--- config.mk ---
export PLATFORM = asap7
export DESIGN_NAME = mdu
export DESIGN_NICKNAME = d
export VERILOG_FILES = /design/src/rtl/mdu.sv
export SDC_FILE = /design/constraint.sdc
export NUM_CORES = 1
export LEC_CHECK = 0
export BUFFER_PORTS_ARGS = -buffer_cell BUFx2_ASAP7_75t_R
export CAP_MARGIN = 25
export CORE_MARGIN = 1.2
export CORE_UTILIZATION = 62
export CORNER = BC
export DETAILED_ROUTE_END_ITERATION = 12
export PLACE_DENSITY = 0.83
export SETUP_SLACK_MARGIN = 40.0
export SLEW_MARGIN = 20
export SYNTH_ARGS = -nofsm -noshare
export SYNTH_HDL_FRONTEND = slang
export SYNTH_SLANG_ARGS = --single-unit
--- constraint.sdc ---
# times in ps, capacitances in fF
create_clock -name i_clk -period 650 [get_ports i_clk]
set_clock_uncertainty 20 [all_clocks]
set_input_delay 130 -clock i_clk [delete_from_list [all_inputs] [get_ports i_clk]]
set_output_delay 130 -clock i_clk [all_outputs]
set_load 2 [all_outputs]
--- src/rtl/mdu.sv ---
`default_nettype none
// ============================================================================
// Module   : mdu
// Brief    : Iterative RV32M multiply/divide unit. Requests are accepted
//            through a valid/ready handshake, processed one bit per clock
//            (shift-add multiply, restoring divide) and returned through a
//            second valid/ready handshake.
//            Build option MDU_DIV_EN: when defined the divide datapath is
//            present; when undefined divide ops complete immediately with
//            o_result=0 and o_err=1.
// Revision : 1.0 - initial release
// ============================================================================
module mdu #(
    parameter int WIDTH = 32
) (
    input  logic             i_clk,
    input  logic             i_reset,
    input  logic             i_valid,
    output logic             o_ready,
    input  logic [2:0]       i_op,
    input  logic [WIDTH-1:0] i_operand_a,
    input  logic [WIDTH-1:0] i_operand_b,
    output logic             o_valid,
    input  logic             i_ready,
    output logic [WIDTH-1:0] o_result,
    output logic             o_err
);

    localparam int c_CNT_W = $clog2(WIDTH);

    localparam logic [1:0] c_S_IDLE = 2'd0;
    localparam logic [1:0] c_S_CALC = 2'd1;
    localparam logic [1:0] c_S_DONE = 2'd2;

    logic [1:0]         r_state;
    logic [2:0]         r_op;
    logic [c_CNT_W-1:0] r_cnt;
    // Multiply: {partial high half, remaining multiplier bits}.
    // Divide:   {partial remainder, dividend bits / quotient bits}.
    logic [2*WIDTH-1:0] r_acc;
    // Multiply: |multiplicand|. Divide: |divisor|.
    logic [WIDTH-1:0]   r_opnd;
    // Final result must be negated (product, quotient or remainder).
    logic               r_neg;
    logic               r_ready;
    logic               r_valid;
    logic               r_err;
    logic [WIDTH-1:0]   r_result;

    logic               w_a_signed;
    logic               w_b_signed;
    logic               w_a_neg;
    logic               w_b_neg;
    logic               w_neg;
    logic [WIDTH-1:0]   w_abs_a;
    logic [WIDTH-1:0]   w_abs_b;
    logic [WIDTH:0]     w_sum;
    logic [2*WIDTH-1:0] w_mul_next;
    logic [2*WIDTH-1:0] w_step;
    logic [2*WIDTH-1:0] w_prod;
    logic [WIDTH-1:0]   w_mul_res;
    logic [WIDTH-1:0]   w_final;

    // Operand signedness, magnitudes and sign fixup decided at accept time
    always_comb begin
        w_a_signed = 1'b0;
        w_b_signed = 1'b0;
        if (!i_op[2]) begin
            // MUL/MULH/MULHSU take a signed; MUL/MULH take b signed
            w_a_signed = (i_op[1:0] != 2'b11);
            w_b_signed = ~i_op[1];
        end else begin
            // DIV/REM are signed, DIVU/REMU unsigned
            w_a_signed = ~i_op[0];
            w_b_signed = ~i_op[0];
        end
        w_a_neg = w_a_signed & i_operand_a[WIDTH-1];
        w_b_neg = w_b_signed & i_operand_b[WIDTH-1];
        w_abs_a = w_a_neg ? -i_operand_a : i_operand_a;
        w_abs_b = w_b_neg ? -i_operand_b : i_operand_b;
        // REM follows the dividend sign; everything else follows sign(a)^sign(b)
        w_neg   = (i_op[2] & i_op[1]) ? w_a_neg : (w_a_neg ^ w_b_neg);
    end

    // One shift-add multiply iteration: add multiplicand if LSB set, shift right
    always_comb begin
        w_sum      = {1'b0, r_acc[2*WIDTH-1:WIDTH]}
                   + (r_acc[0] ? {1'b0, r_opnd} : {(WIDTH+1){1'b0}});
        w_mul_next = {w_sum, r_acc[WIDTH-1:1]};
        w_prod     = r_neg ? -w_step : w_step;
        w_mul_res  = (r_op[1:0] == 2'b00) ? w_prod[WIDTH-1:0]
                                          : w_prod[2*WIDTH-1:WIDTH];
    end

`ifdef MDU_DIV_EN
    logic               w_b_zero;
    logic               w_ovf;
    logic [WIDTH-1:0]   w_special;
    logic [WIDTH:0]     w_trial;
    logic [2*WIDTH-1:0] w_div_next;
    logic [WIDTH-1:0]   w_quo;
    logic [WIDTH-1:0]   w_rem;
    logic [WIDTH-1:0]   w_div_res;

    // Divide-by-zero / signed-overflow detection and their fixed results
    always_comb begin
        w_b_zero  = (i_operand_b == '0);
        w_ovf     = ~i_op[0]
                  & (i_operand_a == {1'b1, {(WIDTH-1){1'b0}}})
                  & (&i_operand_b);
        w_special = '0;
        if (w_b_zero) begin
            w_special = i_op[1] ? i_operand_a : {WIDTH{1'b1}};
        end else begin
            w_special = i_op[1] ? {WIDTH{1'b0}} : i_operand_a;
        end
    end

    // One restoring-division iteration: shift in next dividend bit, trial subtract
    always_comb begin
        w_trial = r_acc[2*WIDTH-1:WIDTH-1] - {1'b0, r_opnd};
        if (!w_trial[WIDTH]) begin
            w_div_next = {w_trial[WIDTH-1:0], r_acc[WIDTH-2:0], 1'b1};
        end else begin
            w_div_next = {r_acc[2*WIDTH-2:0], 1'b0};
        end
        w_step    = r_op[2] ? w_div_next : w_mul_next;
        w_quo     = w_step[WIDTH-1:0];
        w_rem     = w_step[2*WIDTH-1:WIDTH];
        if (r_op[1]) begin
            w_div_res = r_neg ? -w_rem : w_rem;
        end else begin
            w_div_res = r_neg ? -w_quo : w_quo;
        end
        w_final   = r_op[2] ? w_div_res : w_mul_res;
    end
`else
    // Only the multiplier iterates in this build
    always_comb begin
        w_step  = w_mul_next;
        w_final = r_op[2] ? {WIDTH{1'b0}} : w_mul_res;
    end
`endif

    // Control FSM and datapath registers
    always_ff @(posedge i_clk) begin
        if (i_reset) begin
            r_state  <= c_S_IDLE;
            r_op     <= '0;
            r_cnt    <= '0;
            r_acc    <= '0;
            r_opnd   <= '0;
            r_neg    <= 1'b0;
            r_ready  <= 1'b1;
            r_valid  <= 1'b0;
            r_err    <= 1'b0;
            r_result <= '0;
        end else begin
            case (r_state)
                c_S_IDLE: begin
                    if (i_valid) begin
                        r_op    <= i_op;
                        r_ready <= 1'b0;
                        r_err   <= 1'b0;
                        r_neg   <= w_neg;
                        if (i_op[2]) begin
`ifdef MDU_DIV_EN
                            if (w_b_zero || w_ovf) begin
                                r_result <= w_special;
                                r_valid  <= 1'b1;
                                r_state  <= c_S_DONE;
                            end else begin
                                r_acc   <= {{WIDTH{1'b0}}, w_abs_a};
                                r_opnd  <= w_abs_b;
                                r_cnt   <= c_CNT_W'(WIDTH-1);
                                r_state <= c_S_CALC;
                            end
`else
                            r_result <= '0;
                            r_err    <= 1'b1;
                            r_valid  <= 1'b1;
                            r_state  <= c_S_DONE;
`endif
                        end else begin
                            r_acc   <= {{WIDTH{1'b0}}, w_abs_b};
                            r_opnd  <= w_abs_a;
                            r_cnt   <= c_CNT_W'(WIDTH-1);
                            r_state <= c_S_CALC;
                        end
                    end
                end
                c_S_CALC: begin
                    r_acc <= w_step;
                    if (r_cnt == '0) begin
                        r_result <= w_final;
                        r_valid  <= 1'b1;
                        r_state  <= c_S_DONE;
                    end else begin
                        r_cnt <= r_cnt - c_CNT_W'(1);
                    end
                end
                c_S_DONE: begin
                    if (i_ready) begin
                        r_valid <= 1'b0;
                        r_ready <= 1'b1;
                        r_state <= c_S_IDLE;
                    end
                end
                default: begin
                    r_state <= c_S_IDLE;
                    r_ready <= 1'b1;
                    r_valid <= 1'b0;
                end
            endcase
        end
    end

    assign o_ready  = r_ready;
    assign o_valid  = r_valid;
    assign o_result = r_result;
    assign o_err    = r_err;

endmodule
`default_nettype wire

Word-level counts from Yosys, hierarchy flattened --
Index checks and enable logic that the tools add are counted.
Word-level totals: memories kept 0, input port bits 71, output and inout port bits 35, ROM bits 0, register bits after elaboration 142, bits in writable memories 0, bits in latches 0, logic and storage cells 78
Operators by class: multiply operators 0, reduce and logical (&&, ||, !) cells 12, shifts and indexed selects 0, bitwise gates (word level) 8, eq/ne operators 9, $add $sub $neg 5, muxes and demuxes 34, $lt $le $gt $ge 0, divide/modulo/power cells 0
Operators by type and width (count):
- $mux W32 | 8
- $mux W64 | 3
- $pmux W64 S2 | 1
- $neg A32 Y32 | 2
- $neg A64 Y64 | 1
- $pmux W32 S2 | 1
- $add A32 B32 Y33 | 1
- $mux W5 | 3
- $ne A2 B2 Y1 const B | 7
- $reduce_and A3 Y1 | 4
- $reduce_and A4 Y1 | 3
- $mux W1 | 10
- $pmux W5 S2 | 1
- $mux W2 | 4
- $pmux W1 S3 | 2
- $pmux W2 S3 | 1
- $logic_not A5 Y1 | 1
- $sub A5 B1 Y5 const B | 1
- $logic_not A2 Y1 | 2
- $not A1 Y1 | 4
- $and A1 B1 Y1 | 3
- $eq A2 B1 Y1 const B | 1
- $eq A2 B2 Y1 const B | 1
- $reduce_and A2 Y1 | 1
- 2 further kinds | 2

Logic depth before layout (Yosys ltp) --
Gate-level depths: netlist of the first run.
depth after elaboration 8, mapped depth 22, depth with buffers taken out 16

Worst setup path before layout of the first run --
Ideal clock, no wire load.
path kind register to register, from register r_acc[0], to register r_result[29] (netlist: o_result[29]), arrival time 576.6 ps, path slack 38.2 ps, cell stages (with the launch flop) 23, clock period less this slack 611.8 ps, data required time 614.8 ps, cells stage by stage DFFHQNx1 -> BUFx2 -> BUFx2 -> BUFx2 -> BUFx2 -> BUFx2 -> BUFx2 -> NOR2x1 -> FAx1 -> OA21x2 -> OR3x1 -> AO33x2 -> BUFx2 -> AO22x1 -> OA21x2 -> XOR2x2 -> AND4x1 -> AND5x1 -> AND5x1 -> AO31x2 -> XNOR2x2 -> OA222x2 -> NOR2x1
Between the ends: word-level cells in the longest chain between the ends 8
Ends and longest elaborated chain:
- from (decl) | line 40 | logic [2*WIDTH-1:0] r_acc;
- from (signal assigned) | line 185 | r_acc <= {{WIDTH{1'b0}}, w_abs_b};
- from (signal assigned) | line 193 | r_acc <= w_step;
- $mux W32 * | line 88 | + (r_acc[0] ? {1'b0, r_opnd} : {(WIDTH+1){1'b0}});
- $add A32 B32 Y33 * | line 88
- $neg A64 Y64 | line 90 | w_prod = r_neg ? -w_step : w_step;
- $mux W64 * | line 90
- $mux W32 * | line 91 | w_mul_res = (r_op[1:0] == 2'b00) ? w_prod[WIDTH-1:0]
- $mux W32 * | line 141 | w_final = r_op[2] ? {WIDTH{1'b0}} : w_mul_res;
- $mux W32 * | line 194 | if (r_cnt == '0) begin
- $pmux W32 S2 * | line 159 | case (r_state)
- to (signal assigned) | line 195 | r_result <= w_final;
- to (decl) | line 48 | logic [WIDTH-1:0] r_result;
Mark *: on every way between the ends. The rest lies on a longest branch, timed or not. The select of a mux whose other input is x is not followed. A chain may end at the register's enable or synchronous reset.

Worst setup path in the final report of the first run --
from input i_operand_a[3], to register r_opnd[31]
Between the ends: word-level cells in the longest chain between the ends 2
Ends and longest elaborated chain:
- from (decl) | line 21 | input logic [WIDTH-1:0] i_operand_a,
- $neg A32 Y32 | line 79 | w_abs_a = w_a_neg ? -i_operand_a : i_operand_a;
- $mux W32 | line 79
- to (signal assigned) | line 186 | r_opnd <= w_abs_a;
- to (decl) | line 42 | logic [WIDTH-1:0] r_opnd;
No other way between the ends.

==> key figures, run 1 <==
CTS
  • Post-CTS Setup Bufs: 0
  • Bufs on Longest Clock Path: 2
  • Clk Latency, worst-skew pair: 65 ps
  • Clk slew on worst S/H paths: 12 ps
  • CTS tree: built
  • CTS sink count: 141
  • Post_cts resized: 0
  • H-tree depth: 4
  • Inserted Clock Buffers: 17
  • Clk root buf: BUFx4
  • Hold buffer count at CTS: 0

STA
  • Fin Setup TNS: 0 ps
  • RSZ-0062 raised after global routing: false
  • Tmin final: 536 ps
  • Final Hold Viols: 0
  • Final Max Tran Viols: 0
  • Worst-Margin Slew: 214 ps
  • Fmax: 1.87 GHz
  • Setup ws final: 114 ps
  • Tcrit/Tclk final: 82.4%
  • Max transition margin: 33.0%
  • Final-report setup violation count: 0

Logic synthesis
  • Asr flop ratio synth: 0%
  • Synth warn: 1
  • Gate Count Post-Synth: 1529
  • Mean post-synth cell area: 0.124 µm²
  • Most common flop cell mapped by yosys: DFFHQNx1
  • Cell area after synthesis: 190 µm²
  • Sequential fraction of the synthesis area: 21.7%
  • Unique masters post-synth: 43
  • FF+latch count, synth: 141
  • Post-Syn Nets: 1601

GRT
  • Tot GR Track Use: 12.0%
  • GRT overflow: 0
  • Number of global-route vias before repair: 12.7k
  • Largest net degree at the start of global routing: 83
  • First-pass GRT wire length: 6200 µm

Hold path
  • Worst hold path type: flop to flop
  • Hold Crit Depth: 1

Route
  • 1st-iter DRT viols: 411
  • DRT Pass-1 Iters: 4
  • Wire per inst: 2.35 µm
  • DRC: 0
  • Via count: 14.2k
  • DRT antenna net count: 0
  • Routed WL: 3950 µm
  • DR vias/cell: 8.48

Floorplan
  • DIE WIDTH: 19.9 µm
  • Starting density of the core: 62.9%
  • Row count: 64
  • Core Region: 301 µm²
  • Die area: 396 µm²
  • Num ports: 106
  • Die height: 19.9 µm

Finish
  • Synth-to-Final Area Change: 4.90%
  • Share of cells above drive strength 1: 46.8%
  • Final Non-Filler Cells: 1680
  • Commonest cells after routing, fill and taps aside: XNOR2x2, DFFHQNx1, AND2x2, AO21x1, BUFx2
  • Reg area: 41.1 µm²
  • Multi-input logic area: 135 µm²
  • NumNets Final: 1611
  • Fillcell total: 1564
  • Antenna diode instance count: 0
  • Commonest non-fill, non-tap cell in the layout: XNOR2x2

Worst setup path
  • Critical path required time: 677 ps
  • CP Launch Type: input pin
  • Crit Path Category: input pin to flop
  • FF-to-FF path depth: 14
  • Worst setup EP type: flop
  • Worst-path fanout max: 5
  • Crit path arrival time: 563 ps

Place
  • Port Buf Inserts: 105
  • Placer Congestion: 0.607
  • Placement Setup Slack: 56.6 ps
  • Placed Cells: 1648
  • HPWL Detailed: 2940 µm

Run
  • Max-capacitance violation count: 0

Pwr
  • Peak supply drop: 2240 µV
  • P per Cell Area: 5660 nW/µm²
  • Leakage: 0.138 µW

Status
  • Outcome: finished clean
==> metal layers <==
layer | GRT usage (%) | routed length (µm) | up-vias
M7 | 0 | 0 | -
M6 | 0 | 0 | 0
M5 | 2.75 | 121 | 0
M4 | 2.51 | 403 | 112
M3 | 24.4 | 1960 | 896
M2 | 28.2 | 1460 | 7778
M1 | - | - | 5452
==> flip-flops by register name, summed over array words and instances, names as in the netlist <==
name and cells:
o_ready 1, o_result 32, o_valid 1, r_acc 64
r_cnt 5, r_neg 1, r_op 3, r_opnd 32
r_state 2
==> worst max-delay path, cell delays in order <==
cell	delay, ps
BUFx2	13
OR5x1	40
OR4x2	40
OR5x1	43
OR5x1	42
OR3x2	30
OR3x2	29
OR4x2	34
OR3x2	30
OR4x2	35
OR3x2	28
OR4x1	27
OA211x2	31
NOR2x2	8
==> worst paths after layout <==
kind / slack, ps / from / endpoint
worst max-delay path: 114 / i_operand_a[3] / r_opnd[31]$_SDFFE_PP0P_
worst min-delay path: 22 / r_op[2]$_SDFFE_PP0P_ / r_op[2]$_SDFFE_PP0P_
worst max register to register: 126 / r_acc[0]$_SDFFE_PP0P_ / o_result[31]$_SDFFE_PP0P_
worst min register to register: 22 / r_op[2]$_SDFFE_PP0P_ / r_op[2]$_SDFFE_PP0P_
==> layout make-up <==
class / instances / share of cell area, %
multi-input combinational: 1167 / 68.0
sequential: 141 / 20.7
timing repair buffer: 113 / 4.20
clock buffer: 24 / 2.54
inverter: 99 / 2.18
tap: 128 / 1.88
clock inverter: 8 / 0.491
==> through the flow <==
stage	total power [µW]	hold slack [ps]	utilization [%]	area (µm²)
3_3_place_gp	753	21.8	64.0	193
3_5_place_dp	756	20.9	64.0	193
5_1_grt	1150	23.2	66.0	199
4_1_cts	1120	21.7	66.0	199
6_report	1130	22.2	66.0	199
2_1_floorplan	719	19.3	-	190
==> report_power, final <==
part | total, µW | leakage, µW | internal (µW) | switching (µW)
registers | 389 | 0.0232 | 356 | 33.7
clock network | 376 | 0.00543 | 227 | 150
logic | 361 | 0.110 | 187 | 174
total | 1130 | 0.138 | 769 | 357
==> cells in the mapped netlist (17+ instances only) <==
master,number,area share (%)
AND3x1,51,2.4
OA21x2,67,3.6
OA211x2,41,2.5
OR3x1,47,2.2
OR2x2,48,2.2
OA222x2,36,3.3
AOI21x1,43,2.6
DFFHQNx1,141,22
INVx1,99,2.3
OAI21x1,17,1.0
XOR2x2,35,3.0
AND4x1,30,1.6
OAI22x1,50,3.8
NAND2x1,62,2.9
NOR2x1,82,3.8
AND2x2,128,5.9
BUFx2,119,4.6
XNOR2x2,156,13
AO21x1,122,5.6
==> logic make-up after synthesis <==
group           Yosys count  synth area share, %
flops                   141                 21.7
fa+ha+maj                13                0.938
xor+xnor                191                 16.2
simple gates            505                 24.5
compound gates          458                 29.7
buf+inv                 221                 7.00
Power figures use the tool's default switching activity.
==> run 2, diff against run 1 <==
Settings changed: ABC_AREA set to 1.
Clock period 650 ps to 550 ps, I/O delays scaled along.
==> key figures, run 2 <==
Status
  • Outcome: finished clean

Logic synthesis
  • Most common flop cell mapped by yosys: DFFHQNx1
  • Sequential fraction of the synthesis area: 20.5% (-1.2 points)
  • Post-Syn Nets: 1886 (+18%)
  • Largest area contributor in the synthesized netlist: DFFHQNx1
  • Gate Count Post-Synth: 1814 (+19%)
  • Asr flop ratio synth: 0% (unchanged)
  • Cell area after synthesis: 201 µm² (+5.8%)
  • Largest cells by area after synthesis: DFFHQNx1, XOR2x2, AOI21x1, NOR2x1, NAND2x1
  • Synth warn: 1 (unchanged)
  • Top cells by count, synth: INVx1, NOR2x1, NAND2x1
  • Post-synth top area share: 20.5% (-1.2 points)
  • FF+latch count, synth: 141 (unchanged)
  • Mean post-synth cell area: 0.111 µm² (-11%)
  • Dominant cell by count in the synthesized netlist: INVx1
  • Unique masters post-synth: 40 (-7.0%)

Worst setup path
  • Worst setup EP type: flop
  • Crit path launch: r_acc[0]$_SDFFE_PP0P_
  • Critical path required time: 580 ps (-98 ps)
  • Worst path cell trace: BUFx6f, NOR2x1, NAND2x1, INVx1, FAx1, INVx1, NAND3x1, OAI21x1, XOR2x2, INVx1, NAND2x1, NOR3x1, NAND3x2, NOR3x1, AOI21x1, NOR2x2, NAND2x1, AND2x2, OAI21x1, AOI21x1
  • Crit path arrival time: 490 ps (-73 ps)
  • Reg2Reg Setup Slack: 90 ps (-37 ps)
  • CP Capture Point: o_result[31]$_SDFFE_PP0P_
  • CP Launch Type: flop
  • Reg-to-Reg Start: r_acc[0]$_SDFFE_PP0P_
  • Crit Path Category: flop to flop
  • Worst-path fanout max: 37 (+32)
  • FF-to-FF path depth: 20 (+6)
  • CP max stage delay: 42 ps (-2 ps)
  • R2R Path End: o_result[31]$_SDFFE_PP0P_
  • Max stage delay cell, worst path: DFFHQNx1

CTS
  • Clk Latency, worst-skew pair: 64 ps (about the same)
  • Clk root buf: BUFx4
  • Post_cts resized: 0 (unchanged)
  • CTS tree: built
  • Clk slew on worst S/H paths: 12 ps (about the same)
  • Post-CTS Setup Bufs: 0 (unchanged)
  • H-tree depth: 4 (unchanged)
  • Hold buffer count at CTS: 0 (unchanged)
  • Bufs on Longest Clock Path: 2 (unchanged)
  • Inserted Clock Buffers: 17 (unchanged)
  • CTS sink count: 141 (unchanged)

Pwr
  • P per Cell Area: 6330 nW/µm² (+12%)
  • Pwr Total: 1360 µW (+21%)
  • Peak supply drop: 2850 µV (+27%)
  • Leakage: 0.144 µW (+4.0%)

STA
  • Max transition margin: 39.8% (+6.8 points)
  • Worst-Margin Slew: 193 ps (-21.7 ps)
  • Fmax: 2.17 GHz
  • Tmin final: 460 ps
  • Final Hold Viols: 0 (unchanged)
  • Final-report setup violation count: 0 (unchanged)
  • Tcrit/Tclk final: 83.7%
  • RSZ-0062 raised after global routing: false
  • Setup ws final: 89.5 ps (-24.6 ps)
  • Fin Setup TNS: 0 ps (unchanged)
  • Final Max Tran Viols: 0 (unchanged)

Floorplan
  • Row count: 66 (+3.1%)
  • Num ports: 106 (unchanged)
  • DIE WIDTH: 20.4 µm (+2.5%)
  • Starting density of the core: 62.8% (-0.092 points)
  • Die height: 20.4 µm (+2.5%)
  • Die area: 416 µm² (+5.1%)
  • Core Region: 319 µm² (+6.0%)

Run
  • Max-capacitance violation count: 0 (unchanged)

Hold path
  • Worst hold path type: flop to flop
  • Hold path start: r_opnd[0]$_SDFFE_PP0P_

Finish
  • Biggest register: r_acc
  • Fillcell total: 1699 (+8.6%)
  • Multi-input logic area: 142 µm² (+4.6%)
  • Max reg flops: 64 (unchanged)
  • Commonest non-fill, non-tap cell in the layout: INVx1
  • Reg area: 41.1 µm² (about the same)
  • Share of cells above drive strength 1: 25.3% (-22 points)
  • Commonest cells after routing, fill and taps aside: INVx1, NOR2x1, NAND2x1, AOI21x1, AO21x1
  • Final Non-Filler Cells: 2029 (+21%)
  • NumNets Final: 1956 (+21%)
  • Synth-to-Final Area Change: 7.34%
  • Antenna diode instance count: 0 (unchanged)

Route
  • DR vias/cell: 7.54 (-11%)
  • Via count: 15.3k (+7.4%)
  • Routed WL: 4470 µm (+13%)
  • DRT antenna net count: 0 (unchanged)
  • DRT Pass-1 Iters: 4 (unchanged)
  • 1st-iter DRT viols: 304 (-26%)
  • DRC: 0 (unchanged)
  • Wire per inst: 2.20 µm (-6.3%)

GRT
  • M2 Track Usage GR: 30.9% (+2.8 points)
  • M3 Usage GRT: 27.3% (+2.9 points)
  • M4 layer usage reported by global route: 2.85% (+0.34 points)
  • Largest net degree at the start of global routing: 86 (+3.6%)
  • GRT overflow: 0 (unchanged)
  • GR peak layer: M2
  • First-pass GRT wire length: 6980 µm (+13%)
  • Number of global-route vias before repair: 14.0k (+9.5%)
  • Tot GR Track Use: 13.1% (+1.1 points)

Place
  • Placer Congestion: 0.602 (-0.84%)
  • Placement Setup Slack: 99.9 ps (+43.3 ps)
  • HPWL Detailed: 3580 µm (+22%)
  • Placed Cells: 1996 (+21%)
  • Port Buf Inserts: 105 (unchanged)
## run 2: cell count changes after synthesis, sizes merged, moves of 46 or more
cell	before	now
OR2	48	2
AOI21	43	167
NOR2	83	221
OR3	57	6
BUF	122	70
XNOR2	156	7
OAI21	17	112
OAI22	50	2
XOR2	35	124
INV	99	282
NAND2	62	208
## run 2: layer usage
| layer | vias up | wire length [µm] | part of all wire (%) |
|---|---|---|---|
| M1 | 6034 | - | - |
| M2 | 8162 | 1620 | 36 |
| M3 | 1004 | 2220 | 50 |
| M4 | 97 | 534 | 12 |
| M5 | 0 | 88 | 2.0 |
| M6 | 0 | 0 | 0 |
| M7 | - | 0 | 0 |
## run 2: critical path, delay by kind of cell, from the launching register on
family                   cells  cell delay [ps]
AO/OA/AOI/OAI                4               61
XOR/XNOR                     1               28
flip-flops                   1               42
adder cells (fa/ha/maj)      1               32
AND/OR/NAND/NOR             10              184
buffers and inverters        4               72
## run 2: worst min path at each step
stage | to | slack [ps] | cells after the start
floorplan | r_opnd[0]$_SDFFE_PP0P_ | 16 | 1
global placement | r_opnd[0]$_SDFFE_PP0P_ | 18 | 1
detailed placement | r_opnd[0]$_SDFFE_PP0P_ | 18 | 1
CTS | r_opnd[0]$_SDFFE_PP0P_ | 18 | 1
global route | r_opnd[0]$_SDFFE_PP0P_ | 20 | 1
finish | r_opnd[0]$_SDFFE_PP0P_ | 19 | 1
## run 2: layout make-up
type                       count  area share (%)
sequential                   141            19.1
timing repair buffer         121            4.47
inverter                     282            5.76
clock buffer                  23            2.33
multi-input combinational   1321            65.7
clock inverter                 9           0.839
tap                          132            1.79
## run 2: cell families after synthesis
kind of cell	after synthesis	synth area share [%]
buf+inv	352	8.98
fa+ha+maj	1	0.102
flops	141	20.5
xor+xnor	131	10.5
simple gates	627	29.4
compound gates	562	30.5
## run 2: through the flow
step                      instance area (µm²)  util [%]  hold slack, ps
after floorplan                           201         -            15.5
after global placement                    208      65.1            18.1
after detailed placement                  208      65.2            18.1
after CTS                                 215      67.3            18.4
after global routing                      215      67.4            20.1
final                                     215      67.4            18.8
## run 2: power by group
part           internal [µW]  switching, µW  leakage [µW]  total (µW)
sequential               425           25.1        0.0231         451
clock                    271            185       0.00563         456
combinational            184            272         0.115         456
